### src/rtl/i2cmb_wb_sequencer.sv
// Wishbone master that turns one byte-level I2C request into the IICMB command
// sequence (set-bus, start, address, data, stop) with irq completion and timeout recovery.
module i2cmb_wb_sequencer #(
    parameter int LEN_W          = 8,
    parameter int BUS_W          = 4,
    parameter int TIMEOUT_CYCLES = 65535
) (
    input  logic             clk_i,
    input  logic             rst_i,
    output logic             cyc_o,
    output logic             stb_o,
    input  logic             ack_i,
    output logic [1:0]       adr_o,
    output logic             we_o,
    output logic [7:0]       dat_o,
    input  logic [7:0]       dat_i,
    input  logic             irq_i,
    input  logic             req_valid,
    output logic             req_ready,
    input  logic             req_rw,
    input  logic [6:0]       req_addr,
    input  logic [LEN_W-1:0] req_len,
    input  logic [BUS_W-1:0] req_bus,
    input  logic [7:0]       wr_data,
    input  logic             wr_valid,
    output logic             wr_ready,
    output logic [7:0]       rd_data,
    output logic             rd_valid,
    output logic             done,
    output logic [2:0]       status,
    output logic             busy
);
    // INIT/RST1: CSR=C0 | RST0: CSR=00 | DPR_WR/CMD_WR/WAIT_IRQ/CMD_RD: one command step
    // WR_BYTE: wait wr_valid | DPR_RD: fetch read byte | DONE: report status
    localparam int TMO_W = $clog2(TIMEOUT_CYCLES + 1);

    localparam logic [3:0] S_INIT     = 4'd0;
    localparam logic [3:0] S_IDLE     = 4'd1;
    localparam logic [3:0] S_DPR_WR   = 4'd2;
    localparam logic [3:0] S_CMD_WR   = 4'd3;
    localparam logic [3:0] S_WAIT_IRQ = 4'd4;
    localparam logic [3:0] S_CMD_RD   = 4'd5;
    localparam logic [3:0] S_WR_BYTE  = 4'd6;
    localparam logic [3:0] S_DPR_RD   = 4'd7;
    localparam logic [3:0] S_RST0     = 4'd8;
    localparam logic [3:0] S_RST1     = 4'd9;
    localparam logic [3:0] S_DONE     = 4'd10;

    localparam logic [2:0] P_BUS   = 3'd0;
    localparam logic [2:0] P_START = 3'd1;
    localparam logic [2:0] P_ADDR  = 3'd2;
    localparam logic [2:0] P_DATA  = 3'd3;
    localparam logic [2:0] P_STOP  = 3'd4;

    localparam logic [1:0] A_CSR  = 2'd0;
    localparam logic [1:0] A_DPR  = 2'd1;
    localparam logic [1:0] A_CMDR = 2'd2;

    logic [3:0]       state;
    logic [2:0]       phase;
    logic [7:0]       cmd_c;
    logic [7:0]       dpr_d;
    logic             rw_q;
    logic [6:0]       addr_q;
    logic [LEN_W-1:0] cnt;
    logic [TMO_W-1:0] tmo;

    logic       op_act;
    logic [1:0] op_adr;
    logic       op_we;
    logic [7:0] op_dat;
    logic       op_ack;

    always_comb begin
        op_act = 1'b1;
        op_adr = A_CSR;
        op_we  = 1'b1;
        op_dat = 8'h00;
        case (state)
            S_INIT, S_RST1: op_dat = 8'hC0;
            S_RST0:         op_dat = 8'h00;
            S_DPR_WR: begin op_adr = A_DPR;  op_dat = dpr_d; end
            S_CMD_WR: begin op_adr = A_CMDR; op_dat = cmd_c; end
            S_CMD_RD: begin op_adr = A_CMDR; op_we  = 1'b0;  end
            S_DPR_RD: begin op_adr = A_DPR;  op_we  = 1'b0;  end
            default:  op_act = 1'b0;
        endcase
    end

    assign op_ack    = op_act && cyc_o && ack_i;
    assign req_ready = (state == S_IDLE);
    assign busy      = (state != S_IDLE) && (state != S_INIT);
    assign done      = (state == S_DONE);
    assign wr_ready  = (state == S_WR_BYTE) && wr_valid;

    always_ff @(posedge clk_i) begin
        if (rst_i) begin
            state <= S_INIT;  phase <= P_BUS;
            cyc_o <= 1'b0;    stb_o <= 1'b0;  we_o <= 1'b0;
            adr_o <= 2'd0;    dat_o <= 8'h00;
            rd_data <= 8'h00; rd_valid <= 1'b0; status <= 3'd0;
            cmd_c <= 8'h00;   dpr_d <= 8'h00;
            rw_q <= 1'b0;     addr_q <= 7'd0; cnt <= '0; tmo <= '0;
        end else begin
            rd_valid <= 1'b0;
            // Launch only from an idle bus, which guarantees a gap cycle between ops
            if (op_act && !cyc_o) begin
                cyc_o <= 1'b1; stb_o <= 1'b1;
                adr_o <= op_adr; we_o <= op_we; dat_o <= op_dat;
            end
            if (op_ack) begin
                cyc_o <= 1'b0; stb_o <= 1'b0; we_o <= 1'b0;
            end
            case (state)
                S_INIT: if (op_ack) state <= S_IDLE;
                S_IDLE: if (req_valid) begin
                    rw_q   <= req_rw;
                    addr_q <= req_addr;
                    cnt    <= req_len;
                    status <= 3'd0;
                    phase  <= P_BUS;
                    dpr_d  <= 8'(req_bus);
                    cmd_c  <= 8'h06;
                    state  <= S_DPR_WR;
                end
                S_DPR_WR: if (op_ack) state <= S_CMD_WR;
                S_CMD_WR: if (op_ack) begin
                    tmo   <= TMO_W'(TIMEOUT_CYCLES);
                    state <= S_WAIT_IRQ;
                end
                S_WAIT_IRQ: begin
                    if (irq_i) state <= S_CMD_RD;
                    else if (tmo == '0) begin
                        status <= 3'd5;
                        state  <= S_RST0;
                    end else tmo <= tmo - TMO_W'(1);
                end
                S_CMD_RD: if (op_ack) begin
                    if (dat_i[5]) begin
                        status <= 3'd3; state <= S_DONE;
                    end else if (dat_i[4]) begin
                        status <= 3'd4; state <= S_DONE;
                    end else if (dat_i[6] && (phase == P_ADDR || (phase == P_DATA && !rw_q))) begin
                        status <= (phase == P_ADDR) ? 3'd1 : 3'd2;
                        phase <= P_STOP; cmd_c <= 8'h05; state <= S_CMD_WR;
                    end else begin
                        case (phase)
                            P_BUS: begin
                                phase <= P_START; cmd_c <= 8'h04; state <= S_CMD_WR;
                            end
                            P_START: begin
                                phase <= P_ADDR; cmd_c <= 8'h01;
                                dpr_d <= {addr_q, rw_q}; state <= S_DPR_WR;
                            end
                            P_ADDR: begin
                                if (cnt == '0) begin
                                    phase <= P_STOP; cmd_c <= 8'h05; state <= S_CMD_WR;
                                end else begin
                                    phase <= P_DATA;
                                    if (rw_q) begin
                                        cmd_c <= (cnt == LEN_W'(1)) ? 8'h03 : 8'h02;
                                        state <= S_CMD_WR;
                                    end else state <= S_WR_BYTE;
                                end
                            end
                            P_DATA: begin
                                if (rw_q) begin
                                    if (cnt != '0) cnt <= cnt - LEN_W'(1);
                                    state <= S_DPR_RD;
                                end else if (cnt == '0) begin
                                    phase <= P_STOP; cmd_c <= 8'h05; state <= S_CMD_WR;
                                end else state <= S_WR_BYTE;
                            end
                            default: state <= S_DONE;
                        endcase
                    end
                end
                S_WR_BYTE: if (wr_valid) begin
                    dpr_d <= wr_data;
                    cmd_c <= 8'h01;
                    if (cnt != '0) cnt <= cnt - LEN_W'(1);
                    state <= S_DPR_WR;
                end
                S_DPR_RD: if (op_ack) begin
                    rd_data  <= dat_i;
                    rd_valid <= 1'b1;
                    if (cnt == '0) begin
                        phase <= P_STOP; cmd_c <= 8'h05;
                    end else cmd_c <= (cnt == LEN_W'(1)) ? 8'h03 : 8'h02;
                    state <= S_CMD_WR;
                end
                S_RST0: if (op_ack) state <= S_RST1;
                S_RST1: if (op_ack) state <= S_DONE;
                S_DONE: state <= S_IDLE;
                default: state <= S_INIT;
            endcase
        end
    end
endmodule

### config.mk
export PLATFORM = ihp-sg13g2
export DESIGN_NAME = i2cmb_wb_sequencer
export DESIGN_NICKNAME = d
export VERILOG_FILES = /design/src/rtl/i2cmb_wb_sequencer.sv
export SDC_FILE = /design/constraint.sdc
export NUM_CORES = 1
export LEC_CHECK = 0
export BUFFER_PORTS_ARGS = -buffer_cell sg13g2_buf_1
export CAP_MARGIN = 15
export CORE_ASPECT_RATIO = 1.2
export CORE_MARGIN = 25
export CORE_UTILIZATION = 53
export CTS_CLUSTER_DIAMETER = 100
export DETAILED_ROUTE_END_ITERATION = 7
export PLACE_DENSITY = 0.77
export SLEW_MARGIN = 30
export SYNTH_ARGS = -nofsm -noshare
export SYNTH_HDL_FRONTEND = slang
export SYNTH_SLANG_ARGS = --single-unit
### constraint.sdc
create_clock -name clk_i -period 1.2 [get_ports clk_i]
set_input_delay 0.06 -clock clk_i [delete_from_list [all_inputs] [get_ports clk_i]]
set_output_delay 0.06 -clock clk_i [all_outputs]
set_load 0.005 [all_outputs]
### ihp-sg13g2_excerpts/config.mk
# Some lines of ihp-sg13g2/config.mk
# A value set with ?= is a default, which the design's own settings replace.
export DONT_USE_CELLS += \
sg13g2_lgcp_1 \
sg13g2_sighold \
sg13g2_slgcp_1 \
sg13g2_dfrbp_2
export CORE_MARGIN ?= 17.5
export PLACE_DENSITY ?= 0.65
export MIN_ROUTING_LAYER    ?= Metal2
export MAX_ROUTING_LAYER    ?= Metal5
### ihp-sg13g2_excerpts/tech.lef
# Some lines of ihp-sg13g2/lef/sg13g2_tech.lef
LAYER Metal2
  TYPE ROUTING ;
  DIRECTION VERTICAL ;
  PITCH 0.48 ;
  WIDTH 0.20 ;
END Metal2
LAYER Metal3
  TYPE ROUTING ;
  DIRECTION HORIZONTAL ;
  PITCH 0.42 ;
  WIDTH 0.20 ;
END Metal3
LAYER Metal4
  TYPE ROUTING ;
  DIRECTION VERTICAL ;
  PITCH 0.48 ;
  WIDTH 0.20 ;
END Metal4
LAYER Metal5
  TYPE ROUTING ;
  DIRECTION HORIZONTAL ;
  PITCH 0.42 ;
  WIDTH 0.20 ;
END Metal5
# Some lines of ihp-sg13g2/lef/sg13g2_stdcell.lef
SITE CoreSite
  CLASS CORE ;
  SIZE 0.48 BY 3.78 ;
END CoreSite
### ihp-sg13g2_excerpts/setRC.tcl
# Some lines of ihp-sg13g2/setRC.tcl
# kohm/um and pF/um, for estimates until the routed wires are extracted.
set_layer_rc -layer Metal2 -resistance 2.53519E-03 -capacitance 1.69121E-04
set_layer_rc -layer Metal3 -resistance 1.54329E-03 -capacitance 1.82832E-04
set_layer_rc -layer Metal4 -resistance 6.31424E-04 -capacitance 1.66454E-04
set_layer_rc -layer Metal5 -resistance 6.84051E-04 -capacitance 8.57431E-05
set_wire_rc -signal -resistance 2.07259E-03 -capacitance 1.73072E-04
set_wire_rc -clock -resistance 2.48603E-03 -capacitance 1.44812E-04
### ihp-sg13g2_excerpts/cells.lib
/* Excerpt of the cell library that the flow read, with its values unchanged. Cells: for some kinds
   of gate, the type with the most instances after synthesis of the first run. It also covers part
   of the worst setup path after layout of the first run. Some of that path's arcs have their delay
   table, in full. The other tables are samples, cut to their first index points. Everything else is
   left out. */
/* ihp-sg13g2/lib/sg13g2_stdcell_typ_1p20V_25C.lib */
library (sg13g2_stdcell_typ_1p20V_25C) {
  delay_model : table_lookup;
  capacitive_load_unit (1,pf);
  leakage_power_unit : "1pW";
  time_unit : "1ns";
  voltage_unit : "1V";
  nom_temperature : 25;
  nom_voltage : 1.2;
  operating_conditions (sg13g2_stdcell_typ_1p20V_25C) {
    process : 1;
    temperature : 25;
    voltage : 1.2;
  }
  lu_table_template (TIMING_DELAY_7x7ds1) {
    variable_1 : input_net_transition;
    variable_2 : total_output_net_capacitance;
  }
  power_lut_template (passive_POWER_7x1ds1) {
    variable_1 : input_transition_time;
  }
  cell (sg13g2_a21oi_1) {
    area : 9.072;
    cell_leakage_power : 114.477;
    pin (Y) {
      direction : "output";
      function : "!((A1*A2)+B1)";
    }
    pin (A1) {
      direction : "input";
      capacitance : 0.00301392;
      rise_capacitance : 0.00298592;
      fall_capacitance : 0.00304192;
    }
    pin (A2) {
      direction : "input";
      capacitance : 0.00304949;
      rise_capacitance : 0.00309582;
      fall_capacitance : 0.00300316;
    }
    pin (B1) {
      direction : "input";
      capacitance : 0.00287829;
      rise_capacitance : 0.0029488;
      fall_capacitance : 0.00280779;
    }
  }
  cell (sg13g2_dfrbpq_1) {
    area : 48.9888;
    cell_leakage_power : 510.516;
    pin (Q) {
      direction : "output";
      function : "IQ";
    }
    pin (CLK) {
      direction : "input";
      capacitance : 0.00276968;
      rise_capacitance : 0.00296935;
      fall_capacitance : 0.00253673;
      internal_power () {
        rise_power (passive_POWER_7x1ds1) {
          index_1 ("0.0186, 0.0966");
          values ( \
            "0.0110468, 0.0106605" \
          );
        }
      }
    }
    pin (D) {
      direction : "input";
      capacitance : 0.00141962;
      rise_capacitance : 0.00140953;
      fall_capacitance : 0.00142972;
    }
    pin (RESET_B) {
      direction : "input";
      capacitance : 0.00508666;
      rise_capacitance : 0.00509659;
      fall_capacitance : 0.00507838;
    }
    ff (IQ,IQN) {
      clear : "RESET_B'";
      clocked_on : "CLK";
      next_state : "D";
    }
  }
  cell (sg13g2_nand2_1) {
    area : 7.2576;
    cell_leakage_power : 81.2456;
    pin (Y) {
      direction : "output";
      function : "!(A*B)";
    }
    pin (A) {
      direction : "input";
      capacitance : 0.00288593;
      rise_capacitance : 0.00292764;
      fall_capacitance : 0.00284422;
    }
    pin (B) {
      direction : "input";
      capacitance : 0.00297812;
      rise_capacitance : 0.00309603;
      fall_capacitance : 0.0028602;
    }
  }
  cell (sg13g2_nor2_2) {
    area : 10.8864;
    pin (Y) {
      direction : "output";
      function : "!(A+B)";
      timing () {
        related_pin : "A";
        timing_sense : negative_unate;
        timing_type : combinational;
        cell_rise (TIMING_DELAY_7x7ds1) {
          index_1 ("0.0186, 0.0966, 0.174, 0.3294, 0.6408, 1.263, 2.5074");
          index_2 ("0.001, 0.0234, 0.039, 0.0648, 0.108, 0.18, 0.3");
          values ( \
            "0.0393946, 0.106203, 0.15156, 0.226241, 0.351065, 0.55913, 0.905332", \
            "0.0627281, 0.136898, 0.183051, 0.258155, 0.383367, 0.591488, 0.938075", \
            "0.0745904, 0.16073, 0.209575, 0.286174, 0.411712, 0.620061, 0.966714", \
            "0.0886413, 0.198483, 0.254663, 0.338018, 0.468399, 0.678387, 1.02547", \
            "0.103554, 0.253653, 0.325128, 0.424193, 0.570256, 0.792368, 1.14477", \
            "0.12346, 0.326083, 0.422011, 0.551189, 0.728166, 0.984079, 1.36435", \
            "0.151259, 0.4223, 0.551574, 0.725507, 0.961217, 1.27751, 1.72753" \
          );
        }
      }
    }
    pin (A) {
      direction : "input";
      capacitance : 0.00580332;
      rise_capacitance : 0.0057576;
      fall_capacitance : 0.00584904;
    }
    pin (B) {
      direction : "input";
      capacitance : 0.00560432;
      rise_capacitance : 0.00575112;
      fall_capacitance : 0.00545751;
    }
  }
  cell (sg13g2_o21ai_1) {
    area : 9.072;
    pin (Y) {
      direction : "output";
      function : "!((A1+A2)*B1)";
      timing () {
        related_pin : "A1";
        timing_sense : negative_unate;
        timing_type : combinational;
        cell_fall (TIMING_DELAY_7x7ds1) {
          index_1 ("0.0186, 0.0966, 0.174, 0.3294, 0.6408, 1.263, 2.5074");
          index_2 ("0.001, 0.0234, 0.039, 0.0648, 0.108, 0.18, 0.3");
          values ( \
            "0.0463427, 0.141384, 0.206096, 0.312835, 0.491527, 0.788969, 1.28459", \
            "0.0732122, 0.176555, 0.241735, 0.348663, 0.527427, 0.824863, 1.32033", \
            "0.089886, 0.206298, 0.274053, 0.382101, 0.560917, 0.858647, 1.35448", \
            "0.11147, 0.254549, 0.329951, 0.444608, 0.626838, 0.925009, 1.42063", \
            "0.137592, 0.328458, 0.419869, 0.550991, 0.749079, 1.05726, 1.55546", \
            "0.166737, 0.433131, 0.552685, 0.716619, 0.949946, 1.29328, 1.81636", \
            "0.199399, 0.565233, 0.732938, 0.954609, 1.25187, 1.66783, 2.264" \
          );
        }
      }
    }
    pin (A1) {
      direction : "input";
      capacitance : 0.00337155;
      rise_capacitance : 0.00346418;
      fall_capacitance : 0.00327892;
    }
    pin (A2) {
      direction : "input";
      capacitance : 0.0033406;
      rise_capacitance : 0.00352754;
      fall_capacitance : 0.00315366;
    }
    pin (B1) {
      direction : "input";
      capacitance : 0.00320963;
      rise_capacitance : 0.00329962;
      fall_capacitance : 0.00311964;
    }
  }
}
# Cells and area after synthesis of the first run, for the excerpt's cell types
[synth_cells_by_type] cell="nand2_1" count=84 area_um2=609.6
[synth_cells_by_type] cell="a21oi_1" count=77 area_um2=698.5
[synth_cells_by_type] cell="dfrbpq_1" count=74 area_um2=3625.2
[synth_cells_by_type] cell="o21ai_1" count=55 area_um2=499.0
[synth_cells_by_type] cell="nor2_2" count=3 area_um2=32.7
[synth_cells_by_type] cell="types not in the excerpt (30)" count=311 area_um2=3131.3
[synth_cells_by_type] cell="total" count=604 area_um2=8596.2

# Worst setup path after layout of the first run, arc by arc
# Extracted parasitics: loads include the wires, and delays are computed at the effective capacitance, not at the whole load.
[layout_launch] kind="reg2reg" launch_clock_arrival_ns=0.3310
[layout_path_arcs] cell="dfrbpq_2" arc="CLK->Q" edges="rise->fall" input_wire_delay_ns=0.0000 input_slew_ns=0.0320 output_load_pF=0.0094 arc_delay_ns=0.1847 t_out_ns=0.5156
[layout_path_arcs] cell="nor4_2" arc="A->Y" edges="fall->rise" input_wire_delay_ns=0.0001 input_slew_ns=0.0283 output_load_pF=0.0117 arc_delay_ns=0.1786 t_out_ns=0.6944
[layout_path_arcs] cell="nand4_1" arc="B->Y" edges="rise->fall" input_wire_delay_ns=0.0001 input_slew_ns=0.1555 output_load_pF=0.0038 arc_delay_ns=0.1353 t_out_ns=0.8298
[layout_path_arcs] cell="buf_2" arc="A->X" edges="fall->fall" input_wire_delay_ns=0.0000 input_slew_ns=0.0968 output_load_pF=0.0150 arc_delay_ns=0.1164 t_out_ns=0.9462
[layout_path_arcs] cell="buf_1" arc="A->X" edges="fall->fall" input_wire_delay_ns=0.0002 input_slew_ns=0.0369 output_load_pF=0.0129 arc_delay_ns=0.0899 t_out_ns=1.0363
[layout_path_arcs] cell="buf_8" arc="A->X" edges="fall->fall" input_wire_delay_ns=0.0002 input_slew_ns=0.0488 output_load_pF=0.0128 arc_delay_ns=0.0816 t_out_ns=1.1181
[layout_path_arcs] cell="buf_8" arc="A->X" edges="fall->fall" input_wire_delay_ns=0.0002 input_slew_ns=0.0214 output_load_pF=0.0254 arc_delay_ns=0.0728 t_out_ns=1.1911
[layout_path_arcs] cell="nor2_2" arc="A->Y" edges="fall->rise" input_wire_delay_ns=0.0006 input_slew_ns=0.0246 output_load_pF=0.0185 arc_delay_ns=0.0937 t_out_ns=1.2854
[layout_path_arcs] cell="o21ai_1" arc="A1->Y" edges="rise->fall" input_wire_delay_ns=0.0003 input_slew_ns=0.0968 output_load_pF=0.0143 arc_delay_ns=0.1345 t_out_ns=1.4202
[layout_path_arcs] cell="buf_1" arc="A->X" edges="fall->fall" input_wire_delay_ns=0.0002 input_slew_ns=0.1204 output_load_pF=0.0068 arc_delay_ns=0.1063 t_out_ns=1.5267
[layout_path_arcs] cell="mux2_1" arc="S->X" edges="fall->rise" input_wire_delay_ns=0.0001 input_slew_ns=0.0331 output_load_pF=0.0038 arc_delay_ns=0.1303 t_out_ns=1.6570
[layout_capture] arrival_time_ns=1.6571 required_ns=1.4188 slack_ns=-0.2383

==> results_dict.tcl, run 1 <==
set metrics [dict create \
    die_y_um 190 \
    placed_cell_area_sq_mm 0.0104 \
    grt_overflow 0 \
    yosysSeqAreaShare_pct 42.2 \
    nets 988 \
    dieArea_sq_mm 0.0315 \
    cpLargestDelayFamily "buffers and inverters" \
    multi_input_area_sq_mm 0.00477 \
    die_w_um 166 \
    switching_share_pct 30.5 \
    htree_num_levels 4 \
    yosys-top-cells-count "84 x nand2_1, 77 x a21oi_1, 74 x dfrbpq_1, 55 x o21ai_1, 43 x nor2_1" \
    setup_viol_count_final 67 \
    path_cells "nor4_2 > nand4_1 > buf_2 > buf_1 > buf_8 > buf_8 > nor2_2 > o21ai_1 > buf_1 > mux2_1" \
    fmax_ghz 0.695 \
    clockBufferDepth 2 \
    layout-drive-gt1-share_pct 22.8 \
    r2r_end "status[1]" \
    worstHoldStart "wr_data[4]" \
    vias 5778 \
    dp_hpwl_mm 15.7 \
    ir_drop_v 0.0167 \
    antennaDiodeCount 0 \
    tightest_slew_ns 0.263 \
    cts_root_buffer "buf_4" \
    wl_per_cell_um 24.9 \
    drtPass1Iterations 5 \
    relSlewSlack_pct 89.5 \
    wl_mm 23.9 \
    p_int_mw 7.18 \
    viasPerCell 6.03 \
    cts.sinks 74 \
    netlist.area_leader.share_pct 42.2 \
    maxCapViolCount 0 \
    finalWorstSetupSlack_ns -0.238 \
    grt_usage_pct 9.24 \
    numCtsBuffers 17 \
    cts.clk_slew.worst_paths_ns 0.03 \
    grt_max_degree 17 \
    regArea_sq_mm 0.00364 \
    start_util_pct 54.6 \
    whs_path_depth 4 \
    drv_fanout 1 \
    yosys_warnings 1 \
    grt_pass1_vias 5351 \
    failed_checks "fanout limit, setup timing" \
    nWellTaps 0 \
    metal2Wirelength_mm 13.1 \
    crit_required_ns 1.42 \
    max_stage_delay_ns 0.18 \
    coreArea_sq_mm 0.0157 \
    fill_cells 615 \
    stdcell_area_sq_mm 0.0128 \
    rsz0062_at_grt "true" \
    worst-path-buf-inv 5 \
    drc 0 \
    synthCells 604 \
    worstSetupPathType "flip-flop to flip-flop" \
    portBuffers 70 \
    worst_hold_path_type "primary input to flip-flop" \
    syn-mean-instance-area_sq_um 14.2 \
    pwr_density_cell_mw_per_mm2 809 \
    cts_tree "done" \
    hold_viol_final 0 \
    synth_seq_cells 74 \
    endpoint_kind "flip-flop" \
    yosysMostFrequentCell "nand2_1" \
    drv_slew 0 \
    antenna_found_initial 0 \
    r2r-start "tmo[6]" \
    wl_metal3_mm 8.63 \
    hold_end "dpr_d[4]" \
    post-route-min-period_ns 1.44 \
    area_growth_pct 48.7 \
    cp.depth 10 \
    crit_slowest_cell "dfrbpq_2" \
    startpoint "tmo[6]" \
    status "complete, but fails checks" \
    place_congestion 0.538 \
    p_clk_share_pct 17.9 \
    syn-cell-area_sq_mm 0.00860 \
    yosysUniqueCellTypes 35 \
    final_util_pct 81.2 \
    cp_max_fo 4 \
    r2r_setup_slack_ns -0.24 \
    dr_wl_metal4_mm 2.15 \
    seq_power_share_pct 38.9 \
    startpoint_type "flip-flop" \
    crit_arrival_ns 1.66 \
    io_pins 71 \
    leakagePower_nw 292 \
    drtIter0Drc 510 \
    rows 36 \
    final_antenna_net_count 0 \
    fin_skew_ns 0.00774 \
    insertion_delay_ns 0.34 \
    finalCritPeriodShare_pct 120 \
    p_comb_share_pct 43.3 \
    ys.flop_type "dfrbpq_1" \
    worstRegToRegCells 10 \
    grt_pass1_wl_mm 34.2 \
    synth_top_area_cell "dfrbpq_1" \
    p_sw_mw 3.16 \
    netlist_top_cells_area "dfrbpq_1 42%, a21oi_1 8.1%, nand2_1 7.1%, o21ai_1 5.8%, nor3_1 3.9%" \
]
## routing by layer
metal   GRT usage, %  up-vias  share of wire, %
Metal5             0        -             0.042
Metal4         0.691        2               9.0
Metal3          12.4      366                36
Metal2          25.5     2620                55
Metal1             -     2790                 -
## placed cells by master (no fill, tap or decap), types with 24 or more instances in the layout
master	Yosys	routed
buf_1	30	217
tiehi	1	74
dfrbpq_1	74	64
o21ai_1	55	55
nand2_1	84	54
buf_8	2	53
a21oi_1	77	47
nand2_2	1	31
buf_2	18	31
a21oi_2	0	30
nor2_1	43	29
nand3_1	26	26
dlygate4sd3_1	0	24
## registers in the layout, summed over array words and instances, names as in the netlist
signal,flops
tmo,16
cnt,8
dat_o,8
dpr_d,8
rd_data,8
addr_q,7
state,4
cmd_c,3
phase,3
status,3
adr_o,2
rd_valid,1
rw_q,1
stb_o,1
we_o,1
## area by class of cell
| class | count | area share (%) |
|---|---|---|
| multi-input combinational | 459 | 37.3 |
| sequential | 74 | 28.5 |
| timing repair buffer | 308 | 25.5 |
| tie | 74 | 4.20 |
| clock buffer | 26 | 3.58 |
| inverter | 12 | 0.625 |
| clock inverter | 6 | 0.256 |
## power by group through the flow
stage	Combinational (mW)	Sequential, mW	Clock (mW)
6_report	4.47	4.02	1.85
5_1_grt	4.82	4.04	1.97
4_1_cts	3.57	4.00	1.86
2_1_floorplan	2.02	3.99	0
3_3_place_gp	2.90	4.01	0
3_5_place_dp	3.00	4.02	0
## tightest hold or removal path, stage by stage
cell,delay [ns]
buf_1,0.05
a22oi_1,0.06
or3_1,0.10
a21oi_2,0.05
## through the flow
stage / setup TNS [ns] / setup slack [ns] / cells / power (mW) / hold WS (ns)
after CTS: -1.86 / -0.0948 / 939 / 9.44 / 0.00186
final: -7.55 / -0.238 / 959 / 10.3 / 0.0222
after global placement: -3.90 / -0.143 / 845 / 6.91 / 0.226
after detailed placement: -6.61 / -0.219 / 845 / 7.02 / 0.232
after global routing: -12.04 / -0.283 / 959 / 10.8 / 0.00931
after floorplan: -0.185 / -0.0440 / 677 / 6.01 / 0.166
## logic make-up (layout without fill, tap and decap cells)
| group | Yosys count | count (layout) | share of synthesized area, % |
|---|---|---|---|
| AO/OA/AOI/OAI | 156 | 156 | 17.5 |
| buffers and inverters | 70 | 352 | 7.81 |
| AND/OR/NAND/NOR | 297 | 297 | 31.2 |
| flip-flops | 74 | 74 | 42.2 |
| other | 1 | 74 | 0.0844 |
| multiplexers | 6 | 6 | 1.27 |
## worst max path at each step
stage | end | slack (ns)
2_1_floorplan | state[2] | -0.04
3_3_place_gp | state[2] | -0.14
3_5_place_dp | state[3] | -0.22
4_1_cts | state[1] | -0.09
5_1_grt | status[1] | -0.28
6_report | status[1] | -0.24
## what timing repair did
action / CTS / global route
pin swaps: 39 / 63
gates resized for setup: 68 / 112
hold endpoints to repair: 24 / 0
hold buffers: 24 / 0
setup buffers: 39 / 23
endpoints found under the setup margin: 74 / 76
(Power assumes the default switching activity.)
==> run 2, diff against run 1 <==
- CORE_UTILIZATION: 53 -> 59
- PLACE_DENSITY: 0.77 -> 0.82
- clock period: 1.2 -> 1.65 ns (I/O delays scaled with it)
==> results_dict.tcl, run 2 (synthesis results as in run 1) <==
set metrics [dict create \
    rows 34 \
    fin_tns_setup_ns 0 \
    ir_drop_v 0.0110 \
    drc 0 \
    insertion_delay_ns 0.33 \
    die_y_um 182 \
    finalCritPeriodShare_pct 91.2 \
    die_w_um 160 \
    grt_overflow 0 \
    layout_common_cells "136 x buf_1, 84 x nand2_1, 77 x a21oi_1" \
    grt_usage_pct 8.71 \
    clockBufferDepth 2 \
    drtPass1Iterations 4 \
    cp_max_fo 7 \
    tightest_slew_ns 0.307 \
    r2r_setup_slack_ns 0.14 \
    cts_tree "done" \
    regMostFlops "tmo" \
    fmax_ghz 0.664 \
    htree_num_levels 4 \
    wl_per_cell_um 23.2 \
    whs_ns 0.0147 \
    worstSetupPathType "flip-flop to flip-flop" \
    post-place-ws_ns 0.144 \
    maxCapViolCount 0 \
    layout-drive-gt1-share_pct 4.35 \
    coreArea_sq_mm 0.0141 \
    whs_path_depth 4 \
    drtIter0Drc 394 \
    startpoint_type "flip-flop" \
    drv_fanout 1 \
    dp_hpwl_mm 14.7 \
    cts_root_buffer "buf_4" \
    dr_wl_metal4_mm 1.34 \
    dieArea_sq_mm 0.0292 \
    viasPerCell 6.08 \
    r2r_end "cnt[2]" \
    topRoutingLayerUsed "Metal5" \
    r2r-start "stb_o" \
    status "complete, but fails checks" \
    setup_viol_count_final 0 \
    placed_cell_area_sq_mm 0.00948 \
    pwr_density_cell_mw_per_mm2 585 \
    worst_hold_path_type "primary input to flip-flop" \
    wl_metal3_mm 7.25 \
    grt_pass1_wl_mm 29.9 \
    worstRegToRegCells 6 \
    vias 4892 \
    largest_register_ffs 16 \
    failed_checks "fanout limit" \
    metal2Wirelength_mm 10.0 \
    io_pins 71 \
    total_power_mw 6.05 \
    final_common_cell "buf_1" \
    leakagePower_nw 283 \
    hold_end "dpr_d[4]" \
    hold_viol_final 0 \
    cts.clk_slew.worst_paths_ns 0.03 \
    stdcell_area_sq_mm 0.0103 \
    portBuffers 70 \
    area_growth_pct 20.3 \
    antennaDiodeCount 0 \
    crit_arrival_ns 1.70 \
    post-route-min-period_ns 1.51 \
    grt_max_degree 17 \
    place_congestion 0.538 \
    relSlewSlack_pct 87.7 \
    endpoint_kind "flip-flop" \
    numCtsBuffers 17 \
    worstHoldStart "wr_data[4]" \
    wl_mm 18.6 \
    fill_cells 676 \
    final_antenna_net_count 0 \
    rsz0062_at_grt "false" \
    nets 842 \
    nWellTaps 0 \
    finalWorstSetupSlack_ns 0.144 \
    cts.sinks 74 \
    crit_required_ns 1.85 \
    grt_pass1_vias 4650 \
    fin_skew_ns 0.00345 \
    start_util_pct 61.1 \
    drv_slew 0 \
    antenna_found_initial 0 \
]
==> run 2: changes by cell type in the layout (fill, tap and decap cells not counted), sizes merged <==
cell / change
dlygate4sd3: -1
buf: -154
==> run 2: layout make-up <==
type,instances,area [sq um],area share [%]
multi-input cells,459,4290,41.5
flip-flops and latches,74,3630,35.1
repair buffers,162,1400,13.5
tie cells,74,537,5.19
clock buffers,17,392,3.79
inverters,12,65.3,0.632
clock inverters,6,32.7,0.316
==> run 2: worst max-delay path by stage <==
stage	startpoint	depth (start not counted)	end
6_report	stb_o	6	cnt[2]
5_1_grt	stb_o	7	dpr_d[7]
4_1_cts	tmo[7]	6	state[2]
3_5_place_dp	tmo[7]	6	state[2]
3_3_place_gp	stb_o	7	dpr_d[5]
2_1_floorplan	tmo[7]	10	state[3]
==> run 2: routing by layer <==
layer | track usage, % | up-vias
Metal2 | 23.8 | 2192
Metal3 | 11.9 | 218
Metal5 | 0 | -
Metal4 | 0.569 | 4
Metal1 | - | 2478
==> run 2: repair_timing <==
| item | in CTS | in global routing |
|---|---|---|
| setup buffers | 0 | 7 |
| gates resized for setup | 0 | 1 |
| endpoints found under the setup margin | 0 | 4 |
| hold endpoints to repair | 23 | 0 |
| hold buffers | 23 | 0 |
==> run 2: power by group <==
part           switching, mW  internal [mW]  total (mW)
Combinational           1.16          0.724        1.88
Sequential             0.144           2.79        2.93
Clock                  0.489          0.741        1.23
Total                   1.79           4.25        6.05
==> run 2: critical path, stage by stage, from the launching register on <==
cell and delay (ns):
dfrbpq_1 0.24, and2_1 0.19, a21oi_1 0.10, o21ai_1 0.17, nand3_1 0.25, or3_1 0.29, o21ai_1 0.13
==> run 2: stage by stage <==
stage | utilization (%) | cells
floorplan | - | 677
global placement | 67.4 | 751
detailed placement | 67.4 | 751
CTS | 73.1 | 797
global route | 73.5 | 804
finish | 73.5 | 804
==> run 3, diff against run 2 <==
- CORE_MARGIN: 25 -> 30
- HOLD_SLACK_MARGIN: unset -> 0.12
==> results_dict.tcl, run 3 (synthesis results as in run 1) <==
set metrics [dict create \
    worst-path-buf-inv 2 \
    finalCritPeriodShare_pct 95.2 \
    placed_cell_area_sq_mm 0.00950 \
    dp.cells 753 \
    p_sw_mw 1.79 \
    grt_usage_pct 7.93 \
    antenna_found_initial 0 \
    coreArea_sq_mm 0.0141 \
    endpoint_kind "flip-flop" \
    stdcell_area_sq_mm 0.0106 \
    regMostFlops "tmo" \
    switching_share_pct 29.4 \
    tightest_slew_ns 0.331 \
    wl_mm 19.2 \
    startpoint "state[2]" \
    cts.sinks 74 \
    worst_hold_path_type "primary input to flip-flop" \
    crit_top_cell "a21oi_1" \
    crit_required_ns 1.87 \
    post-route-min-period_ns 1.57 \
    io_pins 71 \
    fin_tns_setup_ns 0 \
    layout-drive-gt1-share_pct 4.66 \
    worstRegToRegCells 8 \
    nets 853 \
    vias 4927 \
    antennaDiodeCount 0 \
    relSlewSlack_pct 86.8 \
    ir_drop_v 0.0131 \
    cp.depth 8 \
    p_comb_share_pct 31.7 \
    area_growth_pct 22.8 \
    rows 34 \
    portBuffers 70 \
    viasPerCell 6.05 \
    layout_common_cells "130 x buf_1, 84 x nand2_1, 77 x a21oi_1" \
    dieArea_sq_mm 0.0327 \
    path_cells "nor2b_2 > buf_2 > nand3_1 > a21oi_1 > a221oi_1 > dlygate4sd3_1 > or2_1 > a21oi_1" \
    crit_slowest_cell "dlygate4sd3_1" \
    grt_overflow 0 \
    seq_power_share_pct 48.1 \
    fill_cells 647 \
    pwr_density_cell_mw_per_mm2 576 \
    rsz0062_at_grt "false" \
    largest_register_ffs 16 \
    status "complete, but fails checks" \
    p_int_mw 4.29 \
    cts_root_buffer "buf_4" \
    fmax_ghz 0.636 \
    numCtsBuffers 17 \
    instances_no_fill 815 \
    clockBufferDepth 2 \
    startpoint_type "flip-flop" \
    drv_slew 0 \
    r2r-start "state[2]" \
    wl_per_cell_um 23.6 \
    crit_arrival_ns 1.79 \
    hold_viol_final 0 \
    drc 0 \
    drtIter0Drc 357 \
    drv_fanout 1 \
    worstSetupPathType "flip-flop to flip-flop" \
    nWellTaps 0 \
    cpLargestDelayFamily "buffers and inverters" \
    grt_max_degree 17 \
    insertion_delay_ns 0.34 \
    grt_pass1_wl_mm 30.2 \
    die_w_um 170 \
    maxCapViolCount 0 \
    die_y_um 192 \
    worstHoldStart "wr_data[0]" \
    cts_tree "done" \
    p_clk_share_pct 20.2 \
    grt_pass1_vias 4724 \
    place_congestion 0.537 \
    final_common_cell "buf_1" \
    final_util_pct 74.7 \
    drtPass1Iterations 5 \
    fin_skew_ns 0.0152 \
    cts.clk_slew.worst_paths_ns 0.04 \
    cp_max_fo 8 \
    leakagePower_nw 284 \
    htree_num_levels 4 \
    final_antenna_net_count 0 \
    failed_checks "fanout limit" \
    max_stage_delay_ns 0.39 \
    start_util_pct 60.9 \
    total_power_mw 6.08 \
    dp_hpwl_mm 14.7 \
    setup_viol_count_final 0 \
    whs_path_depth 6 \
]
run 3: cell types whose count changed in the layout (fill, tap and decap cells not counted):
cell	previous run	this run
dlygate4sd3_1	23	37
buf_1	136	130
buf_2	2	5
run 3: path summary, 6_finish.rpt:
path | slack [ns] | end
min reg2reg | 0.30 | dat_o[4]
max reg2reg | 0.08 | dpr_d[1]
max | 0.08 | dpr_d[1]
min | 0.15 | dpr_d[0]
run 3: final cells by class:
| type | count | area, sq um | share of cell area [%] |
|---|---|---|---|
| Multi-Input combinational cell | 459 | 4290 | 40.7 |
| Sequential cell | 74 | 3630 | 34.4 |
| Timing Repair Buffer | 173 | 1610 | 15.2 |
| Tie cell | 74 | 537 | 5.09 |
| Clock buffer | 17 | 392 | 3.71 |
| Inverter | 12 | 65.3 | 0.619 |
| Clock inverter | 6 | 32.7 | 0.309 |
run 3: through the flow:
step | hold WS, ns | setup WS [ns]
after floorplan | 0.188 | 0.356
final | 0.151 | 0.0787
after global routing | 0.142 | 0.00243
after detailed placement | 0.253 | 0.153
after global placement | 0.247 | 0.203
after CTS | 0.138 | 0.0324
run 3: layer usage:
| metal | global-route usage [%] | routed length (um) | vias up |
|---|---|---|---|
| Metal1 | - | - | 2491 |
| Metal2 | 21.7 | 10800 | 2227 |
| Metal3 | 11.0 | 7330 | 209 |
| Metal4 | 0.165 | 1090 | 0 |
| Metal5 | 0 | 0 | - |
run 3: timing repair:
item                                    CTS  global route
setup buffers                             0             2
resized for setup                         0             3
endpoints found under the hold margin    36             1
hold buffers                             36             1
endpoints found under the setup margin    0             4
run 3: worst min-delay path, delay by kind of cell:
| kind | cells | cell delay, ns |
|---|---|---|
| AOI/OAI and AO/OA | 3 | 0.20 |
| buffers and inverters | 1 | 0.05 |
| and+or+nand+nor | 2 | 0.12 |
run 3: power by group through the flow:
stage               logic [mW]  clock network, mW  registers [mW]
finish                    1.93               1.23            2.92
global route              2.13               1.32            2.95
CTS                       1.88               1.26            2.92
detailed placement        1.80                  0            2.95
global placement          1.75                  0            2.94
floorplan                 1.46                  0            2.90
